Note: the PDK is modified. The flow below ran on ASAP7 with modified .lib files, in which the cells' delays, pin capacitances and power were randomly rescaled. The results are therefore not those of the original ASAP7. The other PDK files (.lef, .gds, wire RC) are unchanged.

### src/rtl/pill_line_pkg.sv
// Shared definitions for the bottling-line plant model: conveyor state
// encodings and the parameter legality check used at elaboration.
package pill_line_pkg;

  typedef enum logic [1:0] {
    IDLE   = 2'd0,
    MOVING = 2'd1,
    JAMMED = 2'd2
  } conv_state_t;

  // True when the parameter set describes a buildable plant.
  function automatic bit plant_params_ok(
    input int unsigned pill_period,
    input int unsigned pill_high,
    input int unsigned switch_cycles,
    input int unsigned hopper_cap,
    input int unsigned stock_w
  );
    bit ok;
    ok = 1'b1;
    if (pill_high < 1 || pill_high >= pill_period) ok = 1'b0;
    if (switch_cycles < 1) ok = 1'b0;
    if (stock_w < 1 || stock_w > 30) ok = 1'b0;
    else if (hopper_cap >= (32'd1 << stock_w)) ok = 1'b0;
    return ok;
  endfunction

endpackage

### src/rtl/plant_pill_gen.sv
// Hopper pill pulse generator: fixed-rate pulses of fixed width while the
// plant is eligible to dispense, plus a one-cycle strobe when a pulse starts.
module plant_pill_gen
  import pill_line_pkg::*;
#(
  parameter int PILL_PERIOD = 1000,
  parameter int PILL_HIGH   = 500
) (
  input  logic clk,
  input  logic rst_n,
  input  logic eligible,
  input  logic halt,
  output logic pill_out,
  output logic pill_start
);

  localparam int PHASE_W = (PILL_PERIOD > 2) ? $clog2(PILL_PERIOD) : 1;
  localparam int WIDTH_W = $clog2(PILL_HIGH + 1);
  localparam logic [PHASE_W-1:0] PHASE_RELOAD = PHASE_W'(PILL_PERIOD - 1);
  localparam logic [WIDTH_W-1:0] WIDTH_RELOAD = WIDTH_W'(PILL_HIGH - 1);

  logic [PHASE_W-1:0] phase;
  logic [WIDTH_W-1:0] width;

  // A pulse still in flight (e.g. after eligibility blipped) blocks a restart.
  assign pill_start = eligible && (phase == '0) && !pill_out;

  always_ff @(posedge clk) begin
    if (!rst_n) begin
      phase    <= '0;
      width    <= '0;
      pill_out <= 1'b0;
    end else begin
      if (!eligible)
        phase <= '0;
      else if (pill_start)
        phase <= PHASE_RELOAD;
      else if (phase != '0)
        phase <= phase - PHASE_W'(1);

      // Only halt (emergency stop) may cut a running pulse short.
      if (pill_start) begin
        pill_out <= 1'b1;
        width    <= WIDTH_RELOAD;
      end else if (pill_out) begin
        if (halt || width == '0) begin
          pill_out <= 1'b0;
          width    <= '0;
        end else begin
          width <= width - WIDTH_W'(1);
        end
      end
    end
  end

endmodule

### src/rtl/pill_line_plant.sv
// Plant-side model of the bottling line: pill hopper with stock tracking and
// refill, and a conveyor that can move, jam and report bottle position.
module pill_line_plant
  import pill_line_pkg::*;
#(
  parameter int PILL_PERIOD   = 1000,
  parameter int PILL_HIGH     = 500,
  parameter int SWITCH_CYCLES = 1500,
  parameter int HOPPER_CAP    = 999,
  parameter int REFILL_QTY    = 100,
  parameter int STOCK_W       = 10
) (
  input  logic               clk_1khz,
  input  logic               switch_clr,
  input  logic               fill_en,
  input  logic               switch_req,
  input  logic               emergncy_stop,
  input  logic               simu_hopper_stop,
  input  logic               simu_hopper_add,
  input  logic               simu_conveyor_stop,
  output logic               pill_out,
  output logic               bottle_in_place,
  output logic               conveyor_signal,
  output logic               hopper_empty,
  output logic [STOCK_W-1:0] stock,
  output logic [6:0]         bottles_moved
);

  if (!plant_params_ok(PILL_PERIOD, PILL_HIGH, SWITCH_CYCLES, HOPPER_CAP, STOCK_W)) begin : g_bad_params
    $error("pill_line_plant: illegal parameter set");
  end

  localparam int TRAVEL_W = $clog2(SWITCH_CYCLES + 1);
  localparam logic [TRAVEL_W-1:0] TRAVEL_RELOAD = TRAVEL_W'(SWITCH_CYCLES - 1);
  localparam logic [31:0] CAP32    = 32'(HOPPER_CAP);
  localparam logic [31:0] REFILL32 = 32'(REFILL_QTY);

  conv_state_t         state, state_next;
  logic [TRAVEL_W-1:0] travel, travel_next;
  logic [6:0]          moved_next;
  logic [STOCK_W-1:0]  stock_next;
  logic [31:0]         stock_sum;
  logic                add_q;
  logic                refill_rise;
  logic                eligible;
  logic                pill_start;

  assign bottle_in_place = (state == IDLE);
  assign conveyor_signal = ~simu_conveyor_stop;
  assign hopper_empty    = (stock == '0);
  assign refill_rise     = simu_hopper_add & ~add_q;
  assign eligible        = fill_en & bottle_in_place & ~hopper_empty
                         & ~simu_hopper_stop & ~emergncy_stop;

  plant_pill_gen #(
    .PILL_PERIOD (PILL_PERIOD),
    .PILL_HIGH   (PILL_HIGH)
  ) u_pill_gen (
    .clk        (clk_1khz),
    .rst_n      (switch_clr),
    .eligible   (eligible),
    .halt       (emergncy_stop),
    .pill_out   (pill_out),
    .pill_start (pill_start)
  );

  // Wide intermediate so a refill on top of a pill start saturates cleanly.
  always_comb begin
    stock_sum = 32'(stock) - 32'(pill_start);
    if (refill_rise) stock_sum = stock_sum + REFILL32;
    if (stock_sum > CAP32) stock_sum = CAP32;
    stock_next = STOCK_W'(stock_sum);
  end

  always_comb begin
    state_next  = state;
    travel_next = travel;
    moved_next  = bottles_moved;
    if (!emergncy_stop) begin
      case (state)
        IDLE: begin
          if (switch_req) begin
            state_next  = MOVING;
            travel_next = TRAVEL_RELOAD;
          end
        end
        MOVING: begin
          if (simu_conveyor_stop) begin
            state_next = JAMMED;
          end else if (travel == '0) begin
            state_next = IDLE;
            moved_next = bottles_moved + 7'd1;
          end else begin
            travel_next = travel - TRAVEL_W'(1);
          end
        end
        JAMMED: begin
          // The release cycle is itself a travel cycle.
          if (!simu_conveyor_stop) begin
            if (travel == '0) begin
              state_next = IDLE;
              moved_next = bottles_moved + 7'd1;
            end else begin
              state_next  = MOVING;
              travel_next = travel - TRAVEL_W'(1);
            end
          end
        end
        default: state_next = IDLE;
      endcase
    end
  end

  always_ff @(posedge clk_1khz) begin
    if (!switch_clr) begin
      state         <= IDLE;
      travel        <= '0;
      bottles_moved <= '0;
      stock         <= STOCK_W'(HOPPER_CAP);
      add_q         <= 1'b0;
    end else begin
      state         <= state_next;
      travel        <= travel_next;
      bottles_moved <= moved_next;
      stock         <= stock_next;
      add_q         <= simu_hopper_add;
    end
  end

endmodule
### config.mk
export PLATFORM = asap7
export DESIGN_NAME = pill_line_plant
export DESIGN_NICKNAME = d
export VERILOG_FILES = /design/src/rtl/pill_line_pkg.sv /design/src/rtl/plant_pill_gen.sv /design/src/rtl/pill_line_plant.sv
export SDC_FILE = /design/constraint.sdc
export NUM_CORES = 1
export LEC_CHECK = 0
export BC_NLDM_LIB_FILES = /design/modified/asap7sc7p5t_AO_RVT_FF_nldm_211120.lib /design/modified/asap7sc7p5t_INVBUF_RVT_FF_nldm_220122.lib /design/modified/asap7sc7p5t_OA_RVT_FF_nldm_211120.lib /design/modified/asap7sc7p5t_SIMPLE_RVT_FF_nldm_211120.lib /design/modified/asap7sc7p5t_SEQ_RVT_FF_nldm_220123.lib
export BUFFER_PORTS_ARGS = -buffer_cell BUFx2_ASAP7_75t_R
export CAP_MARGIN = 0
export CORE_ASPECT_RATIO = 1.5
export CORE_MARGIN = 1
export CORE_UTILIZATION = 49
export CORNER = BC
export CTS_BUF_LIST = BUFx4_ASAP7_75t_R BUFx8_ASAP7_75t_R
export DETAILED_ROUTE_END_ITERATION = 10
export GPL_ROUTABILITY_DRIVEN = 0
export PLACE_DENSITY = 0.77
export SYNTH_ARGS = -nofsm -noshare
export SYNTH_HDL_FRONTEND = slang
export SYNTH_HIERARCHICAL = 1
export SYNTH_MINIMUM_KEEP_SIZE = 0
export SYNTH_SLANG_ARGS = --single-unit
### constraint.sdc
# times in ps, capacitances in fF
create_clock -name clk_1khz -period 420 [get_ports clk_1khz]
set_clock_uncertainty 10 [all_clocks]
set_input_delay 84 -clock clk_1khz [delete_from_list [all_inputs] [get_ports clk_1khz]]
set_output_delay 84 -clock clk_1khz [all_outputs]
set_load 5 [all_outputs]
### asap7_excerpts/config.mk
# Some lines of asap7/config.mk
# The design's config.mk overrides what is set with ?=.
export DONT_USE_CELLS          = *x1p*_ASAP7* *xp*_ASAP7*
export DONT_USE_CELLS          += SDF* ICG*
export IO_PLACER_H             ?= M4
export IO_PLACER_V             ?= M5
export PLACE_DENSITY ?= 0.60
export MIN_ROUTING_LAYER       ?= M2
export MIN_CLK_ROUTING_LAYER   ?= M4
export MAX_ROUTING_LAYER       ?= M7
### asap7_excerpts/tech.lef
# Some lines of asap7/lef/asap7_tech_1x_201209.lef
LAYER M1
  TYPE ROUTING ;
  DIRECTION VERTICAL ;
  PITCH 0.036 ;
  WIDTH 0.018 ;
END M1
LAYER M2
  TYPE ROUTING ;
  DIRECTION HORIZONTAL ;
  WIDTH 0.018 ;
  PITCH 0.045 0.036 ;
END M2
LAYER M3
  TYPE ROUTING ;
  DIRECTION VERTICAL ;
  PITCH 0.036 ;
  WIDTH 0.018 ;
END M3
LAYER M4
  TYPE ROUTING ;
  DIRECTION HORIZONTAL ;
  PITCH 0.048 ;
  WIDTH 0.024 ;
END M4
LAYER M5
  TYPE ROUTING ;
  DIRECTION VERTICAL ;
  PITCH 0.048 ;
  WIDTH 0.024 ;
END M5
LAYER M6
  TYPE ROUTING ;
  DIRECTION HORIZONTAL ;
  PITCH 0.064 ;
  WIDTH 0.032 ;
END M6
LAYER M7
  TYPE ROUTING ;
  DIRECTION VERTICAL ;
  PITCH 0.064 ;
  WIDTH 0.032 ;
  TYPE ROUTING ;
  DIRECTION VERTICAL ;
END M7
# Some lines of asap7/lef/asap7sc7p5t_28_R_1x_220121a.lef
SITE asap7sc7p5t
  CLASS CORE ;
  SIZE 0.054 BY 0.270 ;
END asap7sc7p5t
### asap7_excerpts/setRC.tcl
# Some lines of asap7/setRC.tcl
# kohm/um and fF/um, for estimates until the routed wires are extracted.
set_layer_rc -layer M2 -resistance 4.62311E-02 -capacitance 1.84542E-01
set_layer_rc -layer M3 -resistance 3.63251E-02 -capacitance 1.53955E-01
set_layer_rc -layer M4 -resistance 2.03083E-02 -capacitance 1.89434E-01
set_layer_rc -layer M5 -resistance 1.93005E-02 -capacitance 1.71593E-01
set_layer_rc -layer M6 -resistance 1.18619E-02 -capacitance 1.76146E-01
set_layer_rc -layer M7 -resistance 1.25311E-02 -capacitance 1.47030E-01
set_wire_rc -signal -resistance 3.23151E-02 -capacitance 1.73323E-01
set_wire_rc -clock -resistance 5.13971E-02 -capacitance 1.44549E-01
### asap7_excerpts/modified/cells.lib
/* modified .lib (not the original values) */
/* An excerpt, not the whole library; the values are the modified ones that the flow read. It holds,
   for a selection of cell families, the type with the most instances after synthesis of the first
   run. It also covers part of the worst setup path after layout of the first run. Delay tables are
   given for some arcs of that path, cut to the rows and columns near its slews and loads. The other
   tables are samples, cut to their first index points. Units and nominal conditions, the same in
   each file, are given once. Everything else is left out. */
/* /design/modified/asap7sc7p5t_AO_RVT_FF_nldm_211120.lib (modified) */
library (asap7sc7p5t_AO_RVT_FF_nldm_211120) {
  delay_model : table_lookup;
  capacitive_load_unit (1,ff);
  leakage_power_unit : "1pW";
  time_unit : "1ps";
  voltage_unit : "1V";
  nom_voltage : 0.77;
  lu_table_template (delay_template_7x7_x1) {
    variable_1 : input_net_transition;
    variable_2 : total_output_net_capacitance;
  }
  cell (AO21x1_ASAP7_75t_R) {
    area : 0.08748;
    leakage_power () {
      value : 162.39;
    }
    pin (Y) {
      direction : output;
      function : "(A1 * A2) + (B)";
      timing () {
        related_pin : "A1";
        timing_sense : positive_unate;
        timing_type : combinational;
        cell_rise (delay_template_7x7_x1) {
          index_1 ("5, 10, 20");
          index_2 ("0.72, 1.44");
          values ( \
            "8.98301, 10.6402", \
            "9.62264, 11.2825", \
            "10.6817, 12.3719" \
          );
        }
      }
    }
    pin (A1) {
      direction : input;
      capacitance : 0.657208;
    }
    pin (A2) {
      direction : input;
      capacitance : 0.672223;
    }
    pin (B) {
      direction : input;
      capacitance : 0.672531;
    }
  }
}
/* /design/modified/asap7sc7p5t_INVBUF_RVT_FF_nldm_220122.lib (modified) */
library (asap7sc7p5t_INVBUF_RVT_FF_nldm_211120) {
  lu_table_template (delay_template_7x7_x1) {
    variable_1 : input_net_transition;
    variable_2 : total_output_net_capacitance;
  }
  cell (BUFx2_ASAP7_75t_R) {
    area : 0.0729;
    leakage_power () {
      value : 105.244;
    }
    pin (Y) {
      direction : output;
      function : "A";
    }
    pin (A) {
      direction : input;
      capacitance : 0.513567;
    }
  }
  cell (BUFx3_ASAP7_75t_R) {
    area : 0.08748;
    pin (Y) {
      direction : output;
      function : "A";
      timing () {
        related_pin : "A";
        timing_sense : positive_unate;
        timing_type : combinational;
        cell_rise (delay_template_7x7_x1) {
          index_1 ("10, 20, 40");
          index_2 ("11.52, 23.04");
          values ( \
            "19.0663, 27.6021", \
            "21.2966, 29.8351", \
            "24.416, 32.9167" \
          );
        }
      }
    }
    pin (A) {
      direction : input;
      capacitance : 0.617227;
    }
  }
  cell (INVx1_ASAP7_75t_R) {
    area : 0.04374;
    leakage_power () {
      value : 56.426;
    }
    pin (Y) {
      direction : output;
      function : "!A";
      timing () {
        related_pin : "A";
        timing_sense : negative_unate;
        timing_type : combinational;
        cell_rise (delay_template_7x7_x1) {
          index_1 ("5, 10");
          index_2 ("1.44, 2.88");
          values ( \
            "6.75026, 10.3917", \
            "8.33379, 11.9588" \
          );
        }
      }
    }
    pin (A) {
      direction : input;
      capacitance : 0.74525;
    }
  }
}
/* /design/modified/asap7sc7p5t_OA_RVT_FF_nldm_211120.lib (modified) */
library (asap7sc7p5t_OA_RVT_FF_nldm_211120) {
  lu_table_template (delay_template_7x7_x1) {
    variable_1 : input_net_transition;
    variable_2 : total_output_net_capacitance;
  }
  cell (OA21x2_ASAP7_75t_R) {
    area : 0.10206;
    leakage_power () {
      value : 144.439;
    }
    pin (Y) {
      direction : output;
      function : "(A1 * B) + (A2 * B)";
      timing () {
        related_pin : "A1";
        timing_sense : positive_unate;
        timing_type : combinational;
        cell_rise (delay_template_7x7_x1) {
          index_1 ("5, 10, 20");
          index_2 ("1.44, 2.88");
          values ( \
            "10.7305, 12.4666", \
            "11.7331, 13.4697", \
            "13.6555, 15.3742" \
          );
        }
      }
    }
    pin (A1) {
      direction : input;
      capacitance : 0.494686;
    }
    pin (A2) {
      direction : input;
      capacitance : 0.518792;
    }
    pin (B) {
      direction : input;
      capacitance : 0.509057;
    }
  }
}
/* /design/modified/asap7sc7p5t_SIMPLE_RVT_FF_nldm_211120.lib (modified) */
library (asap7sc7p5t_SIMPLE_RVT_FF_nldm_250407) {
  lu_table_template (delay_template_7x7) {
    variable_1 : input_net_transition;
    variable_2 : total_output_net_capacitance;
  }
  power_lut_template (power_template_7x7) {
    variable_1 : input_transition_time;
    variable_2 : total_output_net_capacitance;
  }
  cell (AND2x2_ASAP7_75t_R) {
    area : 0.08748;
    pin (Y) {
      direction : output;
      function : "(A * B)";
      timing () {
        related_pin : "B";
        timing_sense : positive_unate;
        timing_type : combinational;
        cell_rise (delay_template_7x7) {
          index_1 ("10, 20");
          index_2 ("1.44, 2.88");
          values ( \
            "13.9264, 16.1019", \
            "16.2464, 18.4207" \
          );
        }
      }
    }
    pin (A) {
      direction : input;
      capacitance : 0.424145;
    }
    pin (B) {
      direction : input;
      capacitance : 0.432758;
    }
  }
  cell (AND3x1_ASAP7_75t_R) {
    area : 0.08748;
    cell_leakage_power : 68.9961;
    leakage_power () {
      value : 68.9961;
    }
    pin (Y) {
      direction : output;
      function : "(A * B * C)";
      internal_power () {
        related_pin : "C";
        rise_power (power_template_7x7) {
          index_1 ("5, 10, 20");
          index_2 ("0.72, 1.44");
          values ( \
            "0.510596, 0.524462", \
            "0.49554, 0.509257", \
            "0.481571, 0.490545" \
          );
        }
      }
    }
    pin (A) {
      direction : input;
      capacitance : 0.489991;
    }
    pin (B) {
      direction : input;
      capacitance : 0.459335;
    }
    pin (C) {
      direction : input;
      capacitance : 0.484063;
    }
  }
  cell (MAJx2_ASAP7_75t_R) {
    area : 0.13122;
    cell_leakage_power : 140.326;
    leakage_power () {
      value : 140.326;
    }
    pin (Y) {
      direction : output;
      function : "(A * B) + (A * C) + (B * C)";
      timing () {
        related_pin : "A";
        timing_sense : positive_unate;
        timing_type : combinational;
        cell_rise (delay_template_7x7) {
          index_1 ("5, 10");
          index_2 ("1.44, 2.88, 5.76");
          values ( \
            "10.0475, 11.602, 14.2612", \
            "10.9207, 12.4728, 15.1256" \
          );
        }
      }
    }
    pin (A) {
      direction : input;
      capacitance : 0.620484;
    }
    pin (B) {
      direction : input;
      capacitance : 1.17566;
    }
    pin (C) {
      direction : input;
      capacitance : 1.01244;
    }
  }
  cell (NAND2x1_ASAP7_75t_R) {
    area : 0.08748;
    cell_leakage_power : 92.0087;
    leakage_power () {
      value : 92.0087;
    }
    pin (Y) {
      direction : output;
      function : "(!A) + (!B)";
    }
    pin (A) {
      direction : input;
      capacitance : 0.971082;
    }
    pin (B) {
      direction : input;
      capacitance : 0.972495;
    }
  }
  cell (NAND3x1_ASAP7_75t_R) {
    area : 0.16038;
    pin (Y) {
      direction : output;
      function : "(!A) + (!B) + (!C)";
      timing () {
        related_pin : "C";
        timing_sense : negative_unate;
        timing_type : combinational;
        cell_rise (delay_template_7x7) {
          index_1 ("5, 10, 20");
          index_2 ("1.44, 2.88");
          values ( \
            "8.40463, 10.987", \
            "9.46303, 12.0602", \
            "11.6885, 14.2923" \
          );
        }
      }
    }
    pin (A) {
      direction : input;
      capacitance : 1.27861;
    }
    pin (B) {
      direction : input;
      capacitance : 1.24376;
    }
    pin (C) {
      direction : input;
      capacitance : 1.20007;
    }
  }
  cell (NOR2x1_ASAP7_75t_R) {
    area : 0.08748;
    cell_leakage_power : 63.7633;
    leakage_power () {
      value : 63.7633;
    }
    pin (Y) {
      direction : output;
      function : "(!A * !B)";
    }
    pin (A) {
      direction : input;
      capacitance : 0.947813;
    }
    pin (B) {
      direction : input;
      capacitance : 0.960645;
    }
  }
  cell (NOR3x1_ASAP7_75t_R) {
    area : 0.16038;
    pin (Y) {
      direction : output;
      function : "(!A * !B * !C)";
      timing () {
        related_pin : "C";
        timing_sense : negative_unate;
        timing_type : combinational;
        cell_fall (delay_template_7x7) {
          index_1 ("10, 20, 40");
          index_2 ("0.72, 1.44");
          values ( \
            "6.79229, 7.96061", \
            "8.62693, 9.881", \
            "11.2961, 12.8894" \
          );
        }
      }
    }
    pin (A) {
      direction : input;
      capacitance : 1.24865;
    }
    pin (B) {
      direction : input;
      capacitance : 1.21495;
    }
    pin (C) {
      direction : input;
      capacitance : 1.18076;
    }
  }
  cell (OR3x1_ASAP7_75t_R) {
    area : 0.08748;
    cell_leakage_power : 80.8154;
    leakage_power () {
      value : 80.8154;
    }
    pin (Y) {
      direction : output;
      function : "(A) + (B) + (C)";
    }
    pin (A) {
      direction : input;
      capacitance : 0.555641;
    }
    pin (B) {
      direction : input;
      capacitance : 0.521209;
    }
    pin (C) {
      direction : input;
      capacitance : 0.549328;
    }
  }
  cell (OR5x1_ASAP7_75t_R) {
    area : 0.11664;
    pin (Y) {
      direction : output;
      function : "(A) + (B) + (C) + (D) + (E)";
      timing () {
        related_pin : "D";
        timing_sense : positive_unate;
        timing_type : combinational;
        cell_fall (delay_template_7x7) {
          index_1 ("5, 10, 20, 40");
          index_2 ("0.72, 1.44");
          values ( \
            "21.4006, 23.5912", \
            "22.0447, 24.2365", \
            "23.1854, 25.3772", \
            "25.1105, 27.3223" \
          );
        }
      }
    }
    pin (A) {
      direction : input;
      capacitance : 0.482239;
    }
    pin (B) {
      direction : input;
      capacitance : 0.444106;
    }
    pin (C) {
      direction : input;
      capacitance : 0.442403;
    }
    pin (D) {
      direction : input;
      capacitance : 0.442748;
    }
    pin (E) {
      direction : input;
      capacitance : 0.477402;
    }
  }
  cell (XNOR2x2_ASAP7_75t_R) {
    area : 0.16038;
    cell_leakage_power : 254.702;
    leakage_power () {
      value : 254.702;
    }
    pin (Y) {
      direction : output;
      function : "(A * B) + (!A * !B)";
      timing () {
        related_pin : "A";
        timing_sense : non_unate;
        timing_type : combinational;
        cell_rise (delay_template_7x7) {
          index_1 ("5, 10");
          index_2 ("1.44, 2.88");
          values ( \
            "13.4779, 14.9518", \
            "14.229, 15.7063" \
          );
        }
      }
      internal_power () {
        related_pin : "B";
        rise_power (power_template_7x7) {
          index_1 ("5, 10");
          index_2 ("1.44, 2.88");
          values ( \
            "1.76814, 1.79604", \
            "1.75125, 1.77748" \
          );
        }
      }
    }
    pin (A) {
      direction : input;
      capacitance : 0.800858;
    }
    pin (B) {
      direction : input;
      capacitance : 0.750612;
    }
  }
}
/* /design/modified/asap7sc7p5t_SEQ_RVT_FF_nldm_220123.lib (modified) */
library (asap7sc7p5t_SEQ_RVT_FF_nldm_220123) {
  lu_table_template (delay_template_7x7) {
    variable_1 : input_net_transition;
    variable_2 : total_output_net_capacitance;
  }
  power_lut_template (passive_power_template_7x1) {
    variable_1 : input_transition_time;
  }
  cell (DFFHQNx1_ASAP7_75t_R) {
    area : 0.2916;
    leakage_power () {
      value : 188.373;
    }
    pin (QN) {
      direction : output;
      function : "IQN";
      timing () {
        related_pin : "CLK";
        timing_sense : non_unate;
        timing_type : rising_edge;
        cell_rise (delay_template_7x7) {
          index_1 ("10, 20");
          index_2 ("5.76, 11.52");
          values ( \
            "57.9981, 75.407", \
            "60.8098, 78.2029" \
          );
        }
      }
    }
    pin (CLK) {
      direction : input;
      capacitance : 0.401948;
      internal_power () {
        when : "(!D * !QN)";
        fall_power (passive_power_template_7x1) {
          index_1 ("5, 10");
          values ( \
            "0.795632, 0.78921" \
          );
        }
      }
    }
    pin (D) {
      direction : input;
      capacitance : 0.478439;
    }
    ff (IQN,IQNN) {
      clocked_on : "CLK";
      next_state : "!D";
    }
  }
}
The following results are with the modified .lib, not the original.
# Use of the excerpt's cells after synthesis of the first run
# synth_cell_usage
cell	n	total_area_um2
DFFHQNx1	51	14.872
INVx1	45	1.968
AND3x1	24	2.100
AO21x1	21	1.837
AND2x2	20	1.750
BUFx2	17	1.239
XNOR2x2	16	2.566
OA21x2	15	1.531
NAND2x1	14	1.225
NOR2x1	13	1.137
OR3x1	13	1.137
NAND3x1	9	1.443
OR5x1	2	0.233
BUFx3	2	0.175
NOR3x1	1	0.160
MAJx2	1	0.131
types not in the excerpt (21)	94	12.233
all cells	358	45.737

# Slew, load and delay along the final worst setup path of the first run
# With extracted wires. A load is pins plus wire; the timer also models wire resistance, so a delay can differ from the table's value at that load.
# layout_launch
path_type	reg-to-reg
launch_clk_at_ps	35.0
# layout_path_arcs
cell	arc	edge_in_out	wire_delay_in_ps	in_slew_ps	load_fF	arc_delay_ps
DFFHQNx1	CLK->QN	rise->rise	0.0	15.9	7.24	63.9
AND2x2	A->Y	rise->rise	0.4	56.5	6.57	25.4
INVx1	A->Y	rise->fall	0.6	21.5	1.86	11.0
OR5x1	D->Y	fall->fall	0.2	13.9	0.78	22.7
INVx1	A->Y	fall->rise	0.0	8.0	2.77	11.0
AND2x2	B->Y	rise->rise	0.2	18.0	0.63	14.5
AND4x1	D->Y	rise->rise	0.1	6.0	1.55	21.6
BUFx3	A->Y	rise->rise	0.2	14.1	16.76	22.3
AND4x2	B->Y	rise->rise	2.6	33.5	3.33	30.1
NOR3x1	C->Y	rise->fall	0.1	15.9	1.33	8.9
NAND3x1	C->Y	fall->rise	0.1	12.5	1.81	10.6
AND3x1	B->Y	rise->rise	0.2	13.6	10.41	39.3
AND3x2	A->Y	rise->rise	1.5	60.1	0.81	26.2
# layout_path_end
arrival_time_ps	348.8
required_ps	437.3
path_slack_ps	88.5

The following results are with the modified .lib, not the original.
==> results_tabular.tex, run 1 <==
\begin{tabular}{lr}
\hline
Metric & Value \\
\hline
\multicolumn{2}{l}{\textbf{CTS}} \\
\quad Buffer depth of the longest clock path & 2 \\
\quad CTS sink cnt & 51 \\
\quad Clock root buffer master & BUFx4\_ASAP7\_75t\_R \\
\quad TritonCTS clock tree & built \\
\quad Cts hold-fix bufs & 0 \\
\quad Insertion delay to the later sink of the worst-skew pair & 36 ps \\
\quad Register clock-pin slew on the reported worst setup and hold paths & 17 ps \\
\quad Cts bufs inserted & 5 \\
\quad Post-cts sizing count & 0 \\
\quad Post-CTS setup buffers & 0 \\
\quad CTS H-Tree Depth & 2 \\
\multicolumn{2}{l}{\textbf{Synth}} \\
\quad Share of synthesized area occupied by flip-flops and latches & 32.5\% \\
\quad Main combinational cell family by area after synthesis & simple AND/OR/NAND/NOR gates \\
\quad Most used flip-flop cell after synthesis & DFFHQNx1\_ASAP7\_75t\_R \\
\quad Share of async-settable or async-resettable flops after synthesis & 0\% \\
\quad Fraction of the mapped netlist area in compound gates & 22.0\% \\
\quad Most frequent cells after synthesis & DFFHQNx1\_ASAP7\_75t\_R (51), INVx1\_ASAP7\_75t\_R (45), AND3x1\_ASAP7\_75t\_R (24) \\
\quad Post-synthesis cell count & 358 \\
\quad Adder-Cell Fraction of Synth Area & 0.287\% \\
\quad Mapped Avg Cell Area & 0.128 sq um \\
\quad Register bit total from synthesis & 51 \\
\quad Synth Net Count & 366 \\
\quad Synth unique cells & 37 \\
\quad Top cells by area in the synthesized netlist & DFFHQNx1\_ASAP7\_75t\_R (33\%), XNOR2x2\_ASAP7\_75t\_R (5.6\%), AND3x1\_ASAP7\_75t\_R (4.6\%) \\
\quad Simple-gate share of the synthesized area & 29.3\% \\
\quad Cell with the most instances after synthesis & DFFHQNx1\_ASAP7\_75t\_R \\
\quad Top-area cell type share of the netlist area & 32.5\% \\
\quad Xor and xnor fraction of the mapped netlist area & 5.96\% \\
\quad Cell area after synthesis & 45.7 sq um \\
\quad Synth warnings & 33 \\
\quad Cell taking the most area after synthesis & DFFHQNx1\_ASAP7\_75t\_R \\
\multicolumn{2}{l}{\textbf{Floorplan}} \\
\quad Number of top-level pins & 29 \\
\quad Starting Density & 50.3\% \\
\quad Row count & 43 \\
\quad Overall die area & 137 sq um \\
\quad Die outline width & 9.89 um \\
\quad Area of the core & 90.9 sq um \\
\quad Die Y-Extent & 13.8 um \\
\multicolumn{2}{l}{\textbf{Finish}} \\
\quad Synth-to-layout area growth & 6.60\% \\
\quad Post-Layout Cell Count & 455 \\
\quad Register cell area after layout & 14.9 sq um \\
\quad Ratio of cells with drive above 1 in the final layout & 31.4\% \\
\quad Count of fill cells added during filler insertion & 494 \\
\quad Area used by multi-input combinational logic & 26.3 sq um \\
\quad Final net count & 376 \\
\quad Number of antenna cells inserted & 0 \\
\multicolumn{2}{l}{\textbf{Timing}} \\
\quad Final slew viol count & 0 \\
\quad Setup\_tns & 0 ps \\
\quad Min Tclk post-route & 332 ps \\
\quad Unrepaired setup endpoints after global routing & false \\
\quad Count of endpoints failing setup in the final report & 0 \\
\quad Worst setup margin & 88.5 ps \\
\quad Fmax & 3.02 GHz \\
\quad Pin slew with the least headroom to its limit & 67.9 ps \\
\quad Worst-case headroom to the max-slew limit & 78.8\% \\
\quad Count of endpoints failing hold in the final timing report & 0 \\
\quad Final Cycle Share & 78.9\% \\
\multicolumn{2}{l}{\textbf{Critical path}} \\
\quad WS Path Type & register to register \\
\quad Capturing element type of the critical path & register \\
\quad Required time of the critical path & 437 ps \\
\quad Worst Path Arrival & 349 ps \\
\quad Top fanout value on the critical path & 22 \\
\quad Startpoint type of the worst setup path & register \\
\multicolumn{2}{l}{\textbf{Power}} \\
\quad Clock network fraction of total power & 23.5\% \\
\quad Combinational group share of total power & 26.7\% \\
\quad Switching power share of the total & 26.7\% \\
\quad Cell internal pwr & 0.000340 W \\
\quad Net switching power & 0.000124 W \\
\quad VDD IR-drop max & 2.45 mV \\
\quad Proportion of power drawn by flip-flops and latches & 49.8\% \\
\quad Leak Pwr & 40.5 nW \\
\quad Total power divided by cell area & 9520 nW/um\^{}2 \\
\multicolumn{2}{l}{\textbf{Global routing}} \\
\quad M3 capacity usage during global routing & 15.9\% \\
\quad Vias in the first global route & 2995 \\
\quad Wire length of the first global-routing pass & 1290 um \\
\quad Congestion Overflow GR & 0 \\
\quad Routing layer with the top usage in global route & M3 \\
\quad M2 Use GR & 13.5\% \\
\quad M4 track utilization from global routing & 2.25\% \\
\quad All-layer global routing usage & 7.08\% \\
\quad Maximum number of pins on one net before global-route repair & 35 \\
\multicolumn{2}{l}{\textbf{Detailed routing}} \\
\quad Detailed-route wire length per cell & 1.70 um \\
\quad First DRT Iteration DRCs & 24 \\
\quad 1st-pass router iterations & 5 \\
\quad Via density & 6.86 \\
\quad Antenna violation net count after detailed routing & 0 \\
\quad Final wirelength & 774 um \\
\quad Number of remaining DRC errors & 0 \\
\quad DR vias & 3121 \\
\multicolumn{2}{l}{\textbf{Place}} \\
\quad Number of cells after detailed placement & 447 \\
\quad Post-detail-place hpwl & 580 um \\
\quad Worst setup timing slack at the placement stage & 81.8 ps \\
\quad Port bufs & 28 \\
\multicolumn{2}{l}{\textbf{Run status}} \\
\quad Status & finished, final reports clean \\
\multicolumn{2}{l}{\textbf{Run}} \\
\quad Maximum capacitance violations & 0 \\
\multicolumn{2}{l}{\textbf{Worst hold path}} \\
\quad Type of the worst min-delay path & register to register \\
\hline
\end{tabular}
cell families after synthesis:
family          after synthesis
compound gates               85
xor+xnor                     17
fa+ha+maj                     1
buf+inv                      71
flops                        51
simple gates                133
cells in the final DEF, fill, tap and decap left out, types with 13 or more instances in the layout:
cell type / n
AND2x2_ASAP7_75t_R: 20
AND3x1_ASAP7_75t_R: 24
AND4x1_ASAP7_75t_R: 16
AO21x1_ASAP7_75t_R: 21
BUFx2_ASAP7_75t_R: 28
DFFHQNx1_ASAP7_75t_R: 51
INVx1_ASAP7_75t_R: 45
NAND2x1_ASAP7_75t_R: 14
NOR2x1_ASAP7_75t_R: 13
OA21x2_ASAP7_75t_R: 15
OR3x1_ASAP7_75t_R: 13
XNOR2x2_ASAP7_75t_R: 16
power by group through the flow:
stage	Combinational, W	Sequential (W)	Clock, W
after CTS	0.000124	0.000231	0.000111
final	0.000124	0.000231	0.000109
after global placement	0.000123	0.000238	0
after detailed placement	0.000123	0.000238	0
after floorplan	0.000122	0.000233	0
after global routing	0.000129	0.000232	0.000115
worst paths after layout:
| path | startpoint | to | slack, ps | cells past startpoint |
|---|---|---|---|---|
| setup / recovery | state[0]$_SDFFE_PN0P_ | stock[4]$_SDFF_PP0_ | 88 | 12 |
| hold reg to reg | travel[10]$_SDFFE_PN0P_ | travel[10]$_SDFFE_PN0P_ | 30 | 1 |
| setup reg to reg | state[0]$_SDFFE_PN0P_ | stock[4]$_SDFF_PP0_ | 88 | 12 |
| hold / removal | travel[10]$_SDFFE_PN0P_ | travel[10]$_SDFFE_PN0P_ | 30 | 1 |
registers in the layout (all words and copies together) (netlist names):
register             cells
u_pill_gen/width         9
travel                  11
u_pill_gen/pill_out      1
add_q                    1
state                    2
bottles_moved            7
u_pill_gen/phase        10
stock                   10
stage by stage:
stage          hold slack [ps]  util (%)  cell area [sq um]  total power (W)
2_1_floorplan             28.1         -               45.7         0.000354
3_3_place_gp              29.3      52.6               47.8         0.000360
3_5_place_dp              29.8      52.6               47.8         0.000361
4_1_cts                   30.2      53.6               48.8         0.000466
5_1_grt                   32.2      53.6               48.8         0.000475
6_report                  30.5      53.6               48.8         0.000464
worst max-delay path, cell delays in order, from the launching register on:
cell and delay, ps:
DFFHQNx1_ASAP7_75t_R 64, AND2x2_ASAP7_75t_R 25, INVx1_ASAP7_75t_R 11, OR5x1_ASAP7_75t_R 23, INVx1_ASAP7_75t_R 11, AND2x2_ASAP7_75t_R 15, AND4x1_ASAP7_75t_R 22, BUFx3_ASAP7_75t_R 22
AND4x2_ASAP7_75t_R 30, NOR3x1_ASAP7_75t_R 9, NAND3x1_ASAP7_75t_R 11, AND3x1_ASAP7_75t_R 39, AND3x2_ASAP7_75t_R 26
routing by layer:
| layer | wire length (um) | part of all wire [%] | up-vias |
|---|---|---|---|
| M1 | - | - | 1263 |
| M2 | 271 | 35 | 1692 |
| M3 | 419 | 54 | 143 |
| M4 | 60 | 7.8 | 23 |
| M5 | 22 | 2.8 | 0 |
| M6 | 0 | 0 | 0 |
| M7 | 0 | 0 | - |
layout make-up:
class	instances	share of cell area, %
flip-flops and latches	51	30.5
clock inverters	1	0.150
well taps	86	5.14
clock buffers	7	1.76
inverters	45	4.04
multi-input cells	236	54.0
repair buffers	29	4.37
No activity file was read; power rests on OpenSTA's default activity.
==> run 2: changes to the inputs <==
- clock period: 420 -> 310 ps (I/O delays scaled with it)
The following results are with the modified .lib, not the original.
==> run 2 against run 1 <==
Via count grew 1.1%. Clock power increased by 39%. Total power is 38% higher. Worst setup slack lost 68 ps. Largest cell class unchanged.
==> results_tabular.tex, run 2 (same netlist as run 1, synthesis figures left out) <==
\begin{tabular}{lr}
\hline
Metric & Value \\
\hline
\multicolumn{2}{l}{\textbf{Run status}} \\
\quad Status & finished, final reports clean (unchanged) \\
\multicolumn{2}{l}{\textbf{Timing}} \\
\quad Unrepaired setup endpoints after global routing & false (unchanged) \\
\quad Count of endpoints failing setup in the final report & 0 (unchanged) \\
\quad Final hold slack & 25.6 ps (was 30.5 ps) \\
\quad Worst-case headroom to the max-slew limit & 78.1\% (was 78.8\%) \\
\quad Min Tclk post-route & 289 ps (was 332 ps) \\
\quad Pin slew with the least headroom to its limit & 70.2 ps (was 67.9 ps) \\
\quad Fmax & 3.46 GHz (was 3.02 GHz) \\
\quad Count of endpoints failing hold in the final timing report & 0 (unchanged) \\
\quad Final slew viol count & 0 (unchanged) \\
\quad Final Cycle Share & 93.3\% (was 78.9\%) \\
\multicolumn{2}{l}{\textbf{Critical path}} \\
\quad Critical Path Slowest Stage Cell & DFFHQNx1\_ASAP7\_75t\_R (unchanged) \\
\quad Required time of the critical path & 328 ps (was 437 ps) \\
\quad Critical path buffers and inverters & 2 (was 3) \\
\quad Slowest cell delay on critical path & 51 ps (was 64 ps) \\
\quad Top fanout value on the critical path & 22 (unchanged) \\
\quad Cell family with most CP delay & simple AND/OR/NAND/NOR gates (unchanged) \\
\quad Depth of the critical timing path with buffers and inverters included & 12 (unchanged) \\
\quad WS Path Type & register to register (unchanged) \\
\quad Depth of the worst register-to-register path & 12 (unchanged) \\
\quad Startpoint type of the worst setup path & register (unchanged) \\
\quad CP cell instances & AND3x4 -> AND5x2 -> OR5x1 -> INVx2 -> AND2x2 -> AND4x1 -> BUFx3 -> AND5x1 -> XNOR2x2 -> AO221x1 -> OR3x1 -> NAND3x1 (was AND2x2 -> INVx1 -> OR5x1 -> INVx1 -> AND2x2 -> AND4x1 -> BUFx3 -> AND4x2 -> NOR3x1 -> NAND3x1 -> AND3x1 -> AND3x2) \\
\quad Capturing element type of the critical path & register (unchanged) \\
\quad Worst Path Arrival & 308 ps (was 349 ps) \\
\multicolumn{2}{l}{\textbf{CTS}} \\
\quad Cts hold-fix bufs & 0 (unchanged) \\
\quad Insertion delay to the later sink of the worst-skew pair & 35 ps (was 36 ps) \\
\quad Cts bufs inserted & 5 (unchanged) \\
\quad TritonCTS clock tree & built (unchanged) \\
\quad Register clock-pin slew on the reported worst setup and hold paths & 15 ps (was 17 ps) \\
\quad CTS sink cnt & 51 (unchanged) \\
\quad Buffer depth of the longest clock path & 2 (unchanged) \\
\quad Post-CTS setup buffers & 0 (unchanged) \\
\quad CTS H-Tree Depth & 2 (unchanged) \\
\quad Post-cts sizing count & 0 (unchanged) \\
\quad Clock root buffer master & BUFx4\_ASAP7\_75t\_R (unchanged) \\
\multicolumn{2}{l}{\textbf{Power}} \\
\quad Leak Pwr & 41.9 nW (was 40.5 nW) \\
\quad Total power divided by cell area & 12800 nW/um\^{}2 (was 9520 nW/um\^{}2) \\
\quad Total design power & 0.000640 W (was 0.000464 W) \\
\quad VDD IR-drop max & 3.52 mV (was 2.45 mV) \\
\multicolumn{2}{l}{\textbf{Floorplan}} \\
\quad Die Y-Extent & 13.8 um (unchanged) \\
\quad Area of the core & 90.9 sq um (unchanged) \\
\quad Die outline width & 9.89 um (unchanged) \\
\quad Overall die area & 137 sq um (unchanged) \\
\quad Row count & 43 (unchanged) \\
\quad Number of top-level pins & 29 (unchanged) \\
\quad Starting Density & 50.3\% (unchanged) \\
\multicolumn{2}{l}{\textbf{Place}} \\
\quad Post-detail-place hpwl & 587 um (was 580 um) \\
\quad Port bufs & 28 (unchanged) \\
\multicolumn{2}{l}{\textbf{Global routing}} \\
\quad Wire length of the first global-routing pass & 1340 um (was 1290 um) \\
\quad All-layer global routing usage & 7.37\% (was 7.08\%) \\
\quad Vias in the first global route & 3074 (was 2995) \\
\quad Congestion Overflow GR & 0 (unchanged) \\
\quad Maximum number of pins on one net before global-route repair & 35 (unchanged) \\
\multicolumn{2}{l}{\textbf{Detailed routing}} \\
\quad First DRT Iteration DRCs & 64 (was 24) \\
\quad Final wirelength & 797 um (was 774 um) \\
\quad M3 Routed Length & 440 um (was 419 um) \\
\quad DR vias & 3156 (was 3121) \\
\quad Antenna violation net count after detailed routing & 0 (unchanged) \\
\quad M2 wire length & 288 um (was 271 um) \\
\quad Number of remaining DRC errors & 0 (unchanged) \\
\quad Detailed-route wire length per cell & 1.72 um (was 1.70 um) \\
\quad 1st-pass router iterations & 4 (was 5) \\
\quad DR WL M4 & 48 um (was 60 um) \\
\quad Via density & 6.80 (was 6.86) \\
\multicolumn{2}{l}{\textbf{Finish}} \\
\quad Leading cell types in the layout, fill and taps excluded & DFFHQNx1\_ASAP7\_75t\_R (49), INVx1\_ASAP7\_75t\_R (44), BUFx2\_ASAP7\_75t\_R (28), AND3x1\_ASAP7\_75t\_R (24), AO21x1\_ASAP7\_75t\_R (21) (was DFFHQNx1\_ASAP7\_75t\_R (51), INVx1\_ASAP7\_75t\_R (45), BUFx2\_ASAP7\_75t\_R (28), AND3x1\_ASAP7\_75t\_R (24), AO21x1\_ASAP7\_75t\_R (21)) \\
\quad Number of flip-flops under the largest register name & 11 (unchanged) \\
\quad Biggest register & travel (unchanged) \\
\quad Layout Utilization & 54.9\% (was 53.6\%) \\
\quad Registers with the most flip-flops & travel x11, stock x10, u\_pill\_gen/phase x10 (unchanged) \\
\quad Number of antenna cells inserted & 0 (unchanged) \\
\quad Final net count & 385 (was 376) \\
\quad Synth-to-layout area growth & 9.09\% (was 6.60\%) \\
\quad Commonest non-fill, non-tap cell in the layout & DFFHQNx1\_ASAP7\_75t\_R (unchanged) \\
\quad Ratio of cells with drive above 1 in the final layout & 34.1\% (was 31.4\%) \\
\multicolumn{2}{l}{\textbf{Worst hold path}} \\
\quad Cell depth of the worst hold path & 2 (was 1) \\
\quad Type of the worst min-delay path & input pin to register (was register to register) \\
\multicolumn{2}{l}{\textbf{Run}} \\
\quad Maximum capacitance violations & 0 (unchanged) \\
\hline
\end{tabular}
==> run 2: changes by cell type in the layout (fill, tap and decap cells not counted) <==
cell | before | now
INVx1_ASAP7_75t_R | 45 | 44
AND5x2_ASAP7_75t_R | 2 | 3
AND5x1_ASAP7_75t_R | 5 | 4
AND3x2_ASAP7_75t_R | 3 | 2
AND3x4_ASAP7_75t_R | 0 | 1
BUFx4_ASAP7_75t_R | 5 | 6
INVx3_ASAP7_75t_R | 1 | 0
INVx2_ASAP7_75t_R | 0 | 1
DFFHQNx2_ASAP7_75t_R | 0 | 2
DFFHQNx1_ASAP7_75t_R | 51 | 49
BUFx3_ASAP7_75t_R | 1 | 10
==> run 2: power breakdown <==
| part | switching, W | internal [W] |
|---|---|---|
| combinational | 0.0000842 | 0.0000937 |
| clock | 0.0000671 | 0.0000851 |
| sequential | 0.0000166 | 0.000294 |
==> run 2: worst paths after layout <==
path                            slack, ps                    start                 endpoint
worst min register to register         32  travel[10]$_SDFFE_PN0P_  travel[10]$_SDFFE_PN0P_
worst min-delay path                   26          simu_hopper_add         add_q$_SDFF_PN0_
worst max register to register         21      stock[3]$_SDFF_PP0_      stock[1]$_SDFF_PP1_
worst max-delay path                   21      stock[3]$_SDFF_PP0_      stock[1]$_SDFF_PP1_
==> run 2: area by class of cell <==
type | count | area [sq um]
Sequential cell | 51 | 14.9
Multi-Input combinational cell | 236 | 26.6
Tap cell | 86 | 2.51
Timing Repair Buffer | 38 | 2.92
Clock buffer | 8 | 0.962
Inverter | 45 | 1.98
Fill cell | 504 | 41.0
==> run 2: per-stage QoR <==
step	setup TNS (ps)	setup WS [ps]	instance area, sq um	cells
finish	0	20.8	49.9	464
global route	0	15.6	49.9	464
CTS	0	23.9	49.9	464
detailed placement	0	19.3	48.9	456
global placement	0	22.8	48.9	456
floorplan	-5.63	-5.63	46.1	358
==> run 2: worst register-to-register path, stage by stage (launching register included) <==
cell and delay [ps]:
DFFHQNx1_ASAP7_75t_R 51, AND3x4_ASAP7_75t_R 27, AND5x2_ASAP7_75t_R 15, OR5x1_ASAP7_75t_R 20, INVx2_ASAP7_75t_R 8, AND2x2_ASAP7_75t_R 13, AND4x1_ASAP7_75t_R 19, BUFx3_ASAP7_75t_R 21
AND5x1_ASAP7_75t_R 33, XNOR2x2_ASAP7_75t_R 17, AO221x1_ASAP7_75t_R 16, OR3x1_ASAP7_75t_R 23, NAND3x1_ASAP7_75t_R 10
==> run 2: layer usage <==
metal / track usage (%) / vias to the layer above / share of wire [%]
M6: 0 / 0 / 0
M1: - / 1281 / -
M5: 2.31 / 0 / 2.3
M7: 0 / - / 0
M3: 16.8 / 124 / 55
M4: 2.14 / 18 / 6.0
M2: 14.2 / 1733 / 36
==> run 3: changes to the inputs <==
- PLACE_DENSITY: 0.77 -> 0.8
- clock period: 310 -> 235 ps (I/O delays scaled with it)
The following results are with the modified .lib, not the original.
==> run 3 against run 2 <==
The flow now finishes with violations (setup timing). Sequential power grew 30%. Global-route usage grew 0.25 points. Total power grew 34%. Fmax grew 14%. Largest cell class unchanged.
==> results_tabular.tex, run 3 (same netlist as run 1, synthesis figures left out) <==
\begin{tabular}{lr}
\hline
Metric & Value \\
\hline
\multicolumn{2}{l}{\textbf{Timing}} \\
\quad Count of endpoints failing setup in the final report & 10 (was 0) \\
\quad Min Tclk post-route & 254 ps (was 289 ps) \\
\quad Worst-case headroom to the max-slew limit & 83.7\% (was 78.1\%) \\
\quad Worst setup margin & -19.2 ps (was 20.8 ps) \\
\quad Final Cycle Share & 108\% (was 93.3\%) \\
\quad Fmax & 3.93 GHz (was 3.46 GHz) \\
\quad Unrepaired setup endpoints after global routing & true (was false) \\
\quad Setup\_tns & -179 ps (was 0 ps) \\
\quad Final slew viol count & 0 (unchanged) \\
\quad Count of endpoints failing hold in the final timing report & 0 (unchanged) \\
\quad Pin slew with the least headroom to its limit & 52.3 ps (was 70.2 ps) \\
\multicolumn{2}{l}{\textbf{CTS}} \\
\quad CTS sink cnt & 51 (unchanged) \\
\quad Cts bufs inserted & 5 (unchanged) \\
\quad TritonCTS clock tree & built (unchanged) \\
\quad Clock root buffer master & BUFx4\_ASAP7\_75t\_R (unchanged) \\
\quad CTS H-Tree Depth & 2 (unchanged) \\
\quad Buffer depth of the longest clock path & 2 (unchanged) \\
\quad Insertion delay to the later sink of the worst-skew pair & 35 ps (about the same) \\
\quad Register clock-pin slew on the reported worst setup and hold paths & 17 ps (was 15 ps) \\
\multicolumn{2}{l}{\textbf{Run status}} \\
\quad Status & complete, but fails checks (was finished, final reports clean) \\
\quad Violated checks & setup timing \\
\multicolumn{2}{l}{\textbf{Floorplan}} \\
\quad Starting Density & 50.3\% (unchanged) \\
\quad Die Y-Extent & 13.8 um (unchanged) \\
\quad Row count & 43 (unchanged) \\
\quad Number of top-level pins & 29 (unchanged) \\
\quad Overall die area & 137 sq um (unchanged) \\
\quad Area of the core & 90.9 sq um (unchanged) \\
\quad Die outline width & 9.89 um (unchanged) \\
\multicolumn{2}{l}{\textbf{Finish}} \\
\quad Post-Layout Cell Count & 504 (was 464) \\
\quad Layout Utilization & 59.0\% (was 54.9\%) \\
\quad Final net count & 425 (was 385) \\
\quad Leading cell types in the layout, fill and taps excluded & DFFHQNx1\_ASAP7\_75t\_R (49), BUFx3\_ASAP7\_75t\_R (49), INVx1\_ASAP7\_75t\_R (44), BUFx2\_ASAP7\_75t\_R (28), AND3x1\_ASAP7\_75t\_R (22) (was DFFHQNx1\_ASAP7\_75t\_R (49), INVx1\_ASAP7\_75t\_R (44), BUFx2\_ASAP7\_75t\_R (28), AND3x1\_ASAP7\_75t\_R (24), AO21x1\_ASAP7\_75t\_R (21)) \\
\quad Register cell area after layout & 14.9 sq um (unchanged) \\
\quad Area used by multi-input combinational logic & 26.9 sq um (was 26.6 sq um) \\
\quad Ratio of cells with drive above 1 in the final layout & 41.4\% (was 34.1\%) \\
\quad Registers with the most flip-flops & travel x11, stock x10, u\_pill\_gen/phase x10 (unchanged) \\
\quad Number of antenna cells inserted & 0 (unchanged) \\
\quad Synth-to-layout area growth & 17.3\% (was 9.09\%) \\
\quad Number of flip-flops under the largest register name & 11 (unchanged) \\
\quad Biggest register & travel (unchanged) \\
\quad Count of fill cells added during filler insertion & 426 (was 504) \\
\multicolumn{2}{l}{\textbf{Worst hold path}} \\
\quad Cell depth of the worst hold path & 2 (unchanged) \\
\quad Type of the worst min-delay path & input pin to register (unchanged) \\
\quad Beginning of the worst hold path & simu\_hopper\_add (unchanged) \\
\quad Hold-critical path endpoint & add\_q\$\_SDFF\_PN0\_ (unchanged) \\
\multicolumn{2}{l}{\textbf{Power}} \\
\quad Leak Pwr & 47.3 nW (was 41.9 nW) \\
\quad Total power divided by cell area & 16000 nW/um\^{}2 (was 12800 nW/um\^{}2) \\
\quad VDD IR-drop max & 5.18 mV (was 3.52 mV) \\
\quad Total design power & 0.000856 W (was 0.000640 W) \\
\multicolumn{2}{l}{\textbf{Critical path}} \\
\quad Depth of the worst register-to-register path & 13 (was 12) \\
\quad Capturing element type of the critical path & register (unchanged) \\
\quad Required time of the critical path & 258 ps (was 328 ps) \\
\quad Worst Path Arrival & 277 ps (was 308 ps) \\
\quad Worst reg2reg path endpoint & stock[9]\$\_SDFF\_PP1\_ (was stock[1]\$\_SDFF\_PP1\_) \\
\quad Register-to-register path setup slack & -19 ps (was 21 ps) \\
\quad WS Path Type & register to register (unchanged) \\
\quad Startpoint type of the worst setup path & register (unchanged) \\
\quad Top fanout value on the critical path & 6 (was 22) \\
\quad Critical register-to-register path startpoint & stock[4]\$\_SDFF\_PP0\_ (was stock[3]\$\_SDFF\_PP0\_) \\
\multicolumn{2}{l}{\textbf{Global routing}} \\
\quad All-layer global routing usage & 7.63\% (was 7.37\%) \\
\quad Congestion Overflow GR & 0 (unchanged) \\
\quad Maximum number of pins on one net before global-route repair & 21 (was 35) \\
\quad Vias in the first global route & 3205 (was 3074) \\
\quad Wire length of the first global-routing pass & 1400 um (was 1340 um) \\
\multicolumn{2}{l}{\textbf{Detailed routing}} \\
\quad Detailed-route wire length per cell & 1.67 um (was 1.72 um) \\
\quad Via density & 6.67 (was 6.80) \\
\quad M3 Routed Length & 472 um (was 440 um) \\
\quad Antenna violation net count after detailed routing & 0 (unchanged) \\
\quad DR vias & 3363 (was 3156) \\
\quad First DRT Iteration DRCs & 86 (was 64) \\
\quad DR WL M4 & 57 um (was 48 um) \\
\quad 1st-pass router iterations & 4 (unchanged) \\
\quad Final wirelength & 841 um (was 797 um) \\
\quad Number of remaining DRC errors & 0 (unchanged) \\
\quad M2 wire length & 294 um (was 288 um) \\
\multicolumn{2}{l}{\textbf{Run}} \\
\quad Maximum capacitance violations & 0 (unchanged) \\
\multicolumn{2}{l}{\textbf{Place}} \\
\quad Port bufs & 28 (unchanged) \\
\quad Number of cells after detailed placement & 493 (was 456) \\
\quad Post-detail-place hpwl & 646 um (was 587 um) \\
\hline
\end{tabular}
run 3: area by class of cell:
cell class                 count  share of cell area, %
tap                           86                   4.68
sequential                    51                   27.8
timing repair buffer          78                   12.1
clock inverter                 2                  0.272
clock buffer                   6                   1.28
inverter                      45                   3.70
multi-input combinational    236                   50.2
run 3: metrics by stage:
step	hold WS, ps	area, sq um	setup slack [ps]
CTS	10.2	53.6	-18.1
detailed placement	30.4	52.2	-26.3
global route	9.77	53.6	-24.7
global placement	30.1	52.2	-23.4
floorplan	28.1	46.1	-80.5
finish	10.9	53.6	-19.2
run 3: what timing repair did:
item	4_1_cts	5_1_grt
pin swaps	15	1
setup buffers	2	1
endpoints found under the setup margin	10	10
hold buffers	0	0
resized for setup	6	0
cloned	0	0
run 3: worst max path at each step:
stage,from,endpoint,slack [ps],cells past startpoint
final,stock[4]$_SDFF_PP0_,stock[9]$_SDFF_PP1_,-19,13
after global routing,stock[4]$_SDFF_PP0_,stock[3]$_SDFF_PP0_,-25,12
after CTS,stock[5]$_SDFF_PP1_,stock[9]$_SDFF_PP1_,-18,13
after detailed placement,stock[4]$_SDFF_PP0_,stock[3]$_SDFF_PP0_,-26,12
after global placement,stock[4]$_SDFF_PP0_,stock[3]$_SDFF_PP0_,-23,12
after floorplan,stock[0]$_SDFF_PP1_,stock[3]$_SDFF_PP0_,-81,16
run 3: critical path, cell delays in order (launching register included):
cell,delay [ps]
DFFHQNx2_ASAP7_75t_R,48
AND3x4_ASAP7_75t_R,18
AND5x2_ASAP7_75t_R,13
OR5x1_ASAP7_75t_R,22
INVx2_ASAP7_75t_R,6
AND2x2_ASAP7_75t_R,12
AND4x1_ASAP7_75t_R,20
BUFx3_ASAP7_75t_R,15
AND3x1_ASAP7_75t_R,16
XNOR2x2_ASAP7_75t_R,16
BUFx6f_ASAP7_75t_R,11
AND3x1_ASAP7_75t_R,15
XNOR2x2_ASAP7_75t_R,16
OR3x1_ASAP7_75t_R,13
run 3: routing by layer:
layer	up-vias	part of all wire, %	track usage (%)
M7	-	0	0
M1	1361	-	-
M5	0	2.0	1.98
M6	0	0	0
M4	13	6.8	2.16
M3	141	56	17.8
M2	1848	35	14.6
run 3: report_power, final:
group	switching, W	internal (W)
clock	0.0000954	0.0000850
combinational	0.000123	0.000150
sequential	0.0000164	0.000387
